### src/rtl/stream_bit_permuter.sv
// stream_bit_permuter: two-stage valid/ready pipeline that permutes each word by its tagged mode
//   clk        : clock, all state on rising edge
//   resetn     : asynchronous active-low reset
//   din/mode   : input word and permutation select (0 bit rev, 1 byte rev, 2 per-byte bit rev, 3 pass)
//   din_valid  : producer offers din/mode
//   din_ready  : block accepts a word this cycle
//   dout       : permuted word from stage 2
//   dout_valid : dout holds a result
//   dout_ready : consumer accepts dout
//   out_count  : delivered-word counter, wraps modulo 2^COUNT_WIDTH
module stream_bit_permuter #(
   parameter int DATA_WIDTH  = 32,
   parameter int COUNT_WIDTH = 16
) (
   input  logic                   clk,
   input  logic                   resetn,
   input  logic [DATA_WIDTH-1:0]  din,
   input  logic [1:0]             mode,
   input  logic                   din_valid,
   output logic                   din_ready,
   output logic [DATA_WIDTH-1:0]  dout,
   output logic                   dout_valid,
   input  logic                   dout_ready,
   output logic [COUNT_WIDTH-1:0] out_count
);
   localparam int NB = DATA_WIDTH / 8;
   logic                   s1_valid_q, s1_valid_d;
   logic [DATA_WIDTH-1:0]  s1_data_q, s1_data_d;
   logic [1:0]             s1_mode_q, s1_mode_d;
   logic                   s2_valid_q, s2_valid_d;
   logic [DATA_WIDTH-1:0]  s2_data_q, s2_data_d;
   logic [COUNT_WIDTH-1:0] count_q, count_d;
   logic                   s2_ready, in_xfer, move, out_xfer;
   logic [DATA_WIDTH-1:0]  bit_rev, byte_rev, byte_bit_rev, perm;
   genvar i, k, j;
   for (i = 0; i < DATA_WIDTH; i = i + 1) begin : g_bit
      assign bit_rev[i] = s1_data_q[DATA_WIDTH-1-i];
   end
   for (k = 0; k < NB; k = k + 1) begin : g_byte
      for (j = 0; j < 8; j = j + 1) begin : g_lane
         assign byte_rev[8*k+j]     = s1_data_q[8*(NB-1-k)+j];
         assign byte_bit_rev[8*k+j] = s1_data_q[8*k+7-j];
      end
   end
   assign perm = s1_mode_q == 2'd0 ? bit_rev :
                 s1_mode_q == 2'd1 ? byte_rev :
                 s1_mode_q == 2'd2 ? byte_bit_rev : s1_data_q;
   // Ready propagates backwards combinationally so a full pipe can still stream
   assign s2_ready  = !s2_valid_q || dout_ready;
   assign din_ready = !s1_valid_q || s2_ready;
   assign in_xfer   = din_valid && din_ready;
   assign move      = s1_valid_q && s2_ready;
   assign out_xfer  = s2_valid_q && dout_ready;
   always_comb begin
      s1_valid_d = in_xfer ? 1'b1 : (move ? 1'b0 : s1_valid_q);
      s1_data_d  = in_xfer ? din : s1_data_q;
      s1_mode_d  = in_xfer ? mode : s1_mode_q;
      s2_valid_d = move ? 1'b1 : (dout_ready ? 1'b0 : s2_valid_q);
      s2_data_d  = move ? perm : s2_data_q;
      count_d    = count_q + COUNT_WIDTH'(out_xfer);
   end
   always_ff @(posedge clk or negedge resetn) begin
      if (!resetn) begin
         s1_valid_q <= 1'b0;
         s1_data_q  <= '0;
         s1_mode_q  <= 2'd0;
         s2_valid_q <= 1'b0;
         s2_data_q  <= '0;
         count_q    <= '0;
      end else begin
         s1_valid_q <= s1_valid_d;
         s1_data_q  <= s1_data_d;
         s1_mode_q  <= s1_mode_d;
         s2_valid_q <= s2_valid_d;
         s2_data_q  <= s2_data_d;
         count_q    <= count_d;
      end
   end
   assign dout       = s2_data_q;
   assign dout_valid = s2_valid_q;
   assign out_count  = count_q;
endmodule

### config.mk
export PLATFORM = asap7
export DESIGN_NAME = stream_bit_permuter
export DESIGN_NICKNAME = d
export VERILOG_FILES = /design/src/rtl/stream_bit_permuter.sv
export SDC_FILE = /design/constraint.sdc
export NUM_CORES = 1
export LEC_CHECK = 0
export BUFFER_PORTS_ARGS = -buffer_cell BUFx2_ASAP7_75t_R
export CAP_MARGIN = 10
export CORE_MARGIN = 1
export CORE_UTILIZATION = 44
export CORNER = WC
export DETAILED_ROUTE_END_ITERATION = 8
export PLACE_DENSITY = 0.71
export SYNTH_ARGS = -nofsm -noshare
export SYNTH_HDL_FRONTEND = slang
export SYNTH_SLANG_ARGS = --single-unit
### constraint.sdc
# times in ps, capacitances in fF
create_clock -name clk -period 480 [get_ports clk]
set_input_delay 24 -clock clk [delete_from_list [all_inputs] [get_ports clk]]
set_output_delay 24 -clock clk [all_outputs]
set_load 1 [all_outputs]
---- Word-level counts from Yosys, hierarchy flattened ----
Index checks and enable logic that the tools add are counted.
word-level totals
  register bits ........................... 84
  input bits .............................. 38
  output and inout port bits .............. 50
  word-level logic and storage cells ...... 26
cells by class
  add/sub/neg operators ................... 1
  equal/unequal tests ..................... 2
  multiplexer cells ....................... 7
  reductions and logical operators ........ 10
operators by type and width
  kind                count
  $mux 32             3
  $add 16x1->16       1
  $mux 1              4
  $reduce_bool 2->1   2
  $logic_and 1x1->1   3
  $eq 2x1->1 const B  1
  $eq 2x2->1 const B  1
  $logic_not 1->1     2
  $logic_not 2->1     1
  $logic_or 1x1->1    2

---- Logic depth before layout (Yosys ltp) ----
Gate-level depths: netlist of run 1.
  word-level depth ........................ 5
  depth in mapped cells ................... 6

---- Least setup slack after synthesis of run 1 ----
Ideal clock, no wire load.
  kind .................................... register -> register
  start ................................... register count_q[2], in the netlist out_count[2]
  end ..................................... register count_q[6], in the netlist out_count[6]
  library setup time ...................... 34.2 ps
  arrival time ............................ 354.0 ps
  slack ................................... 91.8 ps
  cell stages (with the launch flop) ...... 6
  path buffers ............................ 1
  path through ............................ DFFASRHQNx1 > OR2x2 > OR5x1 > BUFx3 > OR3x1 > XNOR2x2
between the ends
  word-level cells in the longest chain between the ends .. 1
RTL lines
  element                   line  source
  start: declaration        32    logic [COUNT_WIDTH-1:0] count_q, count_d;
  start signal: assignment  76    count_q <= count_d;
  $add 16x1->16             60    count_d = count_q + COUNT_WIDTH'(out_xfer);
  named net count_d[6]      32
The timed path passes the listed nets, and every way through them passes these cells.
A chain may end at the register's enable or synchronous reset.

---- Worst setup path in the final report of run 1 ----
Same ends and word-level chain as after synthesis.

==> run summary, run 1 <==
Status - finished, final reports clean
Number of diodes - 0
Simple-Gate Fraction of Synth Area - 16.5%
Die X - 14.2 um
Drt pass-1 iters - 4
Final Critical Period - 433 ps
Die height - 14.2 um
TritonCTS Buffers - 9
Io pins - 88
Adder-cell share of the synthesized area - 0%
Post-route antenna net violation count - 0
P per Cell Area - 6380 nW/um2
Crit start category - register
First-iteration detailed-routing DRC count - 110
Critical path arrival - 496 ps
Cells after Synth - 477
Worst relative slew slack - 24.3%
Netlist cell types - 19
Setup total negative slack - 0 ps
Fill cells - 795
CTS clk-pin slew, worst paths - 38 ps
Clock sinks - 84
Share of post-route cells with drive strength above 1 - 38.3%
Total Routing Usage GR - 7.41%
Part of the cycle the worst path needs - 90.2%
Post-Place Cells - 716
Flops & latches, synth - 84
Fin nets - 752
Area taken by multi-input logic gates - 27.8 um2
Final Hold Vio Count - 0
Xor-xnor portion of the synthesized cell area - 3.55%
Post-CTS setup buffers - 0
Buf+Inv Stages, Crit Path - 1
Largest family of logic cells by synthesized area - compound AO/OA/AOI/OAI gates
Post-Syn Area per Cell - 0.137 um2
TritonCTS clock tree - done
DRC Markers - 0
CTS Root Cell - BUFx4
Compound-cell area share of the yosys netlist - 22.5%
Initial Util - 45.3%
Via count - 4693
WL/cell - 1.48 um
Most frequent cell after synthesis - DFFASRHQNx1
Commonest cells in the netlist - 84 x DFFASRHQNx1, 76 x AO21x1, 76 x INVx1
HP Class - primary input to async pin
Final setup viols - 0
Aggregate routed wire length - 1.19 mm
RSZ-0062 raised after global routing - no
Non-Filler Instances - 804
Worst path slowest cell - DFFASRHQNx1
Dominant cells by area after synthesis - DFFASRHQNx1 49%, AO21x1 10%, NAND2x1 7.6%
Max clock buf depth - 2
GRT Residual Overflow - 0
F_max - 2.31 GHz
Skew final - 7.80 ps
Port Buffers - 87
Routed vias/inst - 5.84
First-pass GRT wire length - 1.92 mm
Max cap viols - 0
Max VDD drop - 1720 uV
Post-synthesis sequential area ratio - 48.8%
CP Capture Type - register
Yosys top cell by area - DFFASRHQNx1
Routability cong. - 0.523
YS warnings - 1
Synth Cell Area - 65.3 um2
Worst slew pin tran - 242 ps
Num rows - 44
Pin count of the biggest net entering global routing - 82
Number of global-route vias before repair - 4288
CP Cell Sequence - OR2x2 > OR5x1 > BUFx2 > OR3x1 > XNOR2x2
Core Area - 144 um2
Worst Path Required - 544 ps
Area share of the largest cell type after synthesis - 48.8%
Synthesis-to-finish area growth - 28.4%
Die ar. - 201 um2
Synth async-reset ratio - 100%
Worst-Skew Late Latency - 92 ps
Max-slew violation count - 0
Sequential Area - 31.8 um2
Crit-path leading delay family - simple AND/OR/NAND/NOR gates
Most used DFF post-synth - DFFASRHQNx1
Crit-path max FO - 9
CP max stage delay - 110 ps
Leakage - 725 nW
WS Path Type - register to register
H-Tree Depth - 3
DPL Wire Length - 866 um
## registers in the layout, indices dropped and copies added (netlist names)
signal and cells:
dout 32, s1_valid_q 1, dout_valid 1, s1_mode_q 2, out_count 16, s1_data_q 32
## cells by family after synthesis
family          after synthesis
compound gates              150
xor+xnor                     14
buf+inv                     107
flops                        84
other cells                   1
simple gates                121
## area by class of cell
cell class | count | share of cell area [%]
multi-input combinational | 285 | 33.1
clock inverter | 1 | 0.104
inverter | 76 | 3.96
sequential | 84 | 38.0
clock buffer | 12 | 1.76
tie | 84 | 4.38
tap | 88 | 3.06
timing repair buffer | 174 | 15.6
## worst paths after layout
check / from / to / slack [ps] / cells past startpoint
worst max-delay path: out_count[2] / out_count[6] / 47 / 5
worst min-delay path: resetn / out_count[10] / 2 / 2
worst max register to register: out_count[2] / out_count[6] / 47 / 5
worst min register to register: dout[27] / dout[27] / 104 / 2
max in group asynchronous: resetn / dout[9] / 320 / 3
min in group clk: din[11] / s1_data_q[11] / 9 / 4
## metrics by stage
| step | setup WS (ps) | cell area (um2) | hold slack [ps] | utilization [%] | total power, mW |
|---|---|---|---|---|---|
| 6_report | 47.2 | 83.8 | 1.79 | 58.1 | 0.535 |
| 5_1_grt | 38.4 | 83.8 | 2.13 | 58.1 | 0.556 |
| 4_1_cts | 49.7 | 83.8 | 2.05 | 58.0 | 0.537 |
| 3_5_place_dp | 56.7 | 76.8 | 52.8 | 53.2 | 0.436 |
| 3_3_place_gp | 65.8 | 76.8 | 51.1 | 53.2 | 0.433 |
| 2_1_floorplan | 91.8 | 68.9 | -4.25 | - | 0.382 |
## layer usage
layer | GRT usage (%) | vias up | routed length, um
M1 | - | 1914 | -
M2 | 18.7 | 2504 | 507
M3 | 12.8 | 230 | 524
M4 | 2.81 | 45 | 112
M5 | 2.49 | 0 | 44
M6 | 0 | 0 | 0
M7 | 0 | - | 0
## placed cells by master, fill, tap and decap left out, types with 3 or more instances in the layout
| cell type | netlist | final |
|---|---|---|
| NAND2x1 | 57 | 57 |
| TIEHIx1 | 1 | 84 |
| OR3x1 | 7 | 7 |
| INVx1 | 76 | 76 |
| OR5x1 | 3 | 3 |
| AND2x2 | 4 | 4 |
| XNOR2x1 | 5 | 5 |
| BUFx2 | 26 | 167 |
| NOR2x1 | 43 | 43 |
| OA211x2 | 32 | 32 |
| OR4x1 | 5 | 5 |
| AO21x1 | 76 | 75 |
| XNOR2x2 | 9 | 9 |
| OA21x2 | 40 | 40 |
| BUFx6f | 0 | 4 |
| DFFASRHQNx1 | 84 | 84 |
| BUFx4 | 0 | 10 |
## repair_timing
item,in CTS,in global routing
hold buffers,74,1
resized for setup,0,0
hold endpoints to repair,105,1
## power by group
group	internal, mW	switching [mW]
Combinational	0.117	0.0920
Clock	0.0450	0.0501
Sequential	0.196	0.0342
No activity file was read; power rests on OpenSTA's default activity.
==> inputs of run 2 (changes only) <==
--- a/config.mk
+++ b/config.mk
@@ -11,6 +11,7 @@
 export CORE_UTILIZATION = 44
 export CORNER = WC
 export DETAILED_ROUTE_END_ITERATION = 8
+export GPL_TIMING_DRIVEN = 0
 export PLACE_DENSITY = 0.71
 export SYNTH_ARGS = -nofsm -noshare
 export SYNTH_HDL_FRONTEND = slang
==> run 2 against run 1 <==
Sequential share of layout area fell by 1.1 points. Die area did not move. Power rose by 3.1%. Maximum frequency increased by 2.4%. Setup slack gained 10 ps. Register-to-register slack gained 10 ps. Critical path type unchanged. Largest cell class unchanged. Highest routed layer unchanged.
==> run summary, run 2 (synthesized netlist as in run 1, its figures left out) <==
R2R setup slack - 57 ps (+10 ps)
TritonCTS Buffers - 9 (unchanged)
CTS clk-pin slew, worst paths - 39 ps (about the same)
DR WL M4 - 123 um (+9.8%)
Max-slew violation count - 0 (unchanged)
Die ar. - 201 um2 (unchanged)
Io pins - 88 (unchanged)
RR Endpoint - out_count[6]
Aggregate routed wire length - 1.34 mm (+13%)
Worst slew pin tran - 98.6 ps (-144 ps)
Leakage - 762 nW (+5.2%)
Clock sinks - 84 (unchanged)
DRC Markers - 0 (unchanged)
Initial Util - 45.3% (unchanged)
Worst relative slew slack - 69.2% (+45 points)
M2 WL - 539 um (+6.3%)
Fill cells - 779 (-2.0%)
Final Hold Vio Count - 0 (unchanged)
Routed vias/inst - 6.02 (+3.2%)
Pin count of the biggest net entering global routing - 41 (-50%)
Max clock buf depth - 2 (unchanged)
CP Capture Type - register
Worst R2R Start - out_count[2]
CTS Hold Buffers Added - 76 (+2.7%)
Crit start category - register
DPL Wire Length - 1.02 mm (+17%)
CTS Root Cell - BUFx4
Number of diodes - 0 (unchanged)
Port Buffers - 87 (unchanged)
Part of the cycle the worst path needs - 88.0% (-2.1 points)
RSZ-0062 raised after global routing - no
Crit-path max FO - 10 (+1)
Skew final - 6.81 ps (-0.991 ps)
Post-CTS Resized - 0 (unchanged)
Synthesis-to-finish area growth - 32.3%
H-Tree Depth - 3 (unchanged)
Worst Path Required - 546 ps (+2 ps)
Commonest cells after routing, fill and taps aside - 197 x BUFx2, 84 x DFFASRHQNx1, 84 x TIEHIx1
GRT Residual Overflow - 0 (unchanged)
Drt pass-1 iters - 3 (-1)
Routability cong. - 0.561 (+7.2%)
Post-CTS setup buffers - 0 (unchanged)
Number of global-route vias before repair - 4757 (+11%)
F_max - 2.37 GHz (+2.4%)
Total Routing Usage GR - 8.54% (+1.1 points)
M3 Wirelength - 631 um (+20%)
Crit path from - out_count[2]
CP endpoint - out_count[6]
Num rows - 44 (unchanged)
TritonCTS clock tree - done
Share of post-route cells with drive strength above 1 - 40.8% (+2.5 points)
WL/cell - 1.60 um (+8.6%)
Max cap viols - 0 (unchanged)
Worst-Skew Late Latency - 95 ps (+3 ps)
Critical path arrival - 488 ps (-8 ps)
Post-layout util - 59.9% (+1.8 points)
Core Area - 144 um2 (unchanged)
P per Cell Area - 6380 nW/um2 (about the same)
First-pass GRT wire length - 2.20 mm (+14%)
Die height - 14.2 um (unchanged)
Die X - 14.2 um (unchanged)
Commonest non-fill, non-tap cell in the layout - BUFx2
Max VDD drop - 1710 uV (-0.57%)
WS Path Type - register to register
Final Critical Period - 423 ps (-10.3 ps)
Post-route antenna net violation count - 0 (unchanged)
Fin nets - 781 (+3.9%)
Status - finished, final reports clean
Setup total negative slack - 0 ps (unchanged)
HP Class - primary input to register
Via count - 5036 (+7.3%)
R2R cell count - 5 (unchanged)
Final setup viols - 0 (unchanged)
First-iteration detailed-routing DRC count - 55 (-50%)
[run 2: cell count changes in the layout (fill, tap and decap cells not counted), sizes merged]
cell,previous run,this run
INV,77,78
BUF,186,217
[run 2: cell type report]
| cell class | instances | area [um2] | share of cell area, % |
|---|---|---|---|
| Timing Repair Buffer | 172 | 13.1 | 15.1 |
| Clock inverter | 2 | 0.160 | 0.186 |
| Inverter | 76 | 3.32 | 3.85 |
| Buffer | 31 | 2.33 | 2.70 |
| Clock buffer | 14 | 1.68 | 1.94 |
| Multi-Input combinational cell | 285 | 27.8 | 32.1 |
| Tap cell | 88 | 2.57 | 2.97 |
| Sequential cell | 84 | 31.8 | 36.8 |
| Tie cell | 84 | 3.67 | 4.25 |
[run 2: layer usage]
metal / track usage [%] / up-vias / share of wire [%]
M1: - / 1977 / -
M6: 0 / 0 / 0
M5: 2.95 / 0 / 3.6
M4: 2.91 / 53 / 9.2
M2: 19.8 / 2722 / 40
M3: 16.4 / 284 / 47
M7: 0 / - / 0
[run 2: worst max-delay path, stage by stage (launching register included)]
cell and delay [ps]:
DFFASRHQNx1 110, OR2x2 46, OR5x1 89, BUFx3 51
OR3x1 51, XNOR2x2 45
[run 2: stage by stage]
| step | hold slack [ps] | setup slack, ps | total power, mW | cell area, um2 | cells |
|---|---|---|---|---|---|
| 2_1_floorplan | -4.25 | 91.8 | 0.382 | 68.9 | 560 |
| 3_3_place_gp | 50.2 | 74.6 | 0.438 | 77.9 | 735 |
| 3_5_place_dp | 36.8 | 69.9 | 0.442 | 78.5 | 737 |
| 4_1_cts | 1.35 | 61.8 | 0.553 | 85.9 | 829 |
| 5_1_grt | 0.00121 | 53.5 | 0.574 | 86.4 | 836 |
| 6_report | 5.85 | 57.5 | 0.551 | 86.4 | 836 |
[run 2: power breakdown]
group | internal (mW) | leakage [nW] | switching [mW]
clock network | 0.0514 | 31.9 | 0.0531
registers | 0.195 | 209 | 0.0346
logic | 0.121 | 522 | 0.0954
total | 0.368 | 762 | 0.183
[run 2: worst min-delay path by stage]
stage	from	to	slack, ps	cells past startpoint
2_1_floorplan	resetn	dout[0]	-4	0
3_3_place_gp	dout_ready	dout_valid	50	2
3_5_place_dp	resetn	out_count[14]	37	1
4_1_cts	din_valid	s1_valid_q	1	5
5_1_grt	din[6]	s1_data_q[6]	0.001	4
6_report	din[6]	s1_data_q[6]	6	4
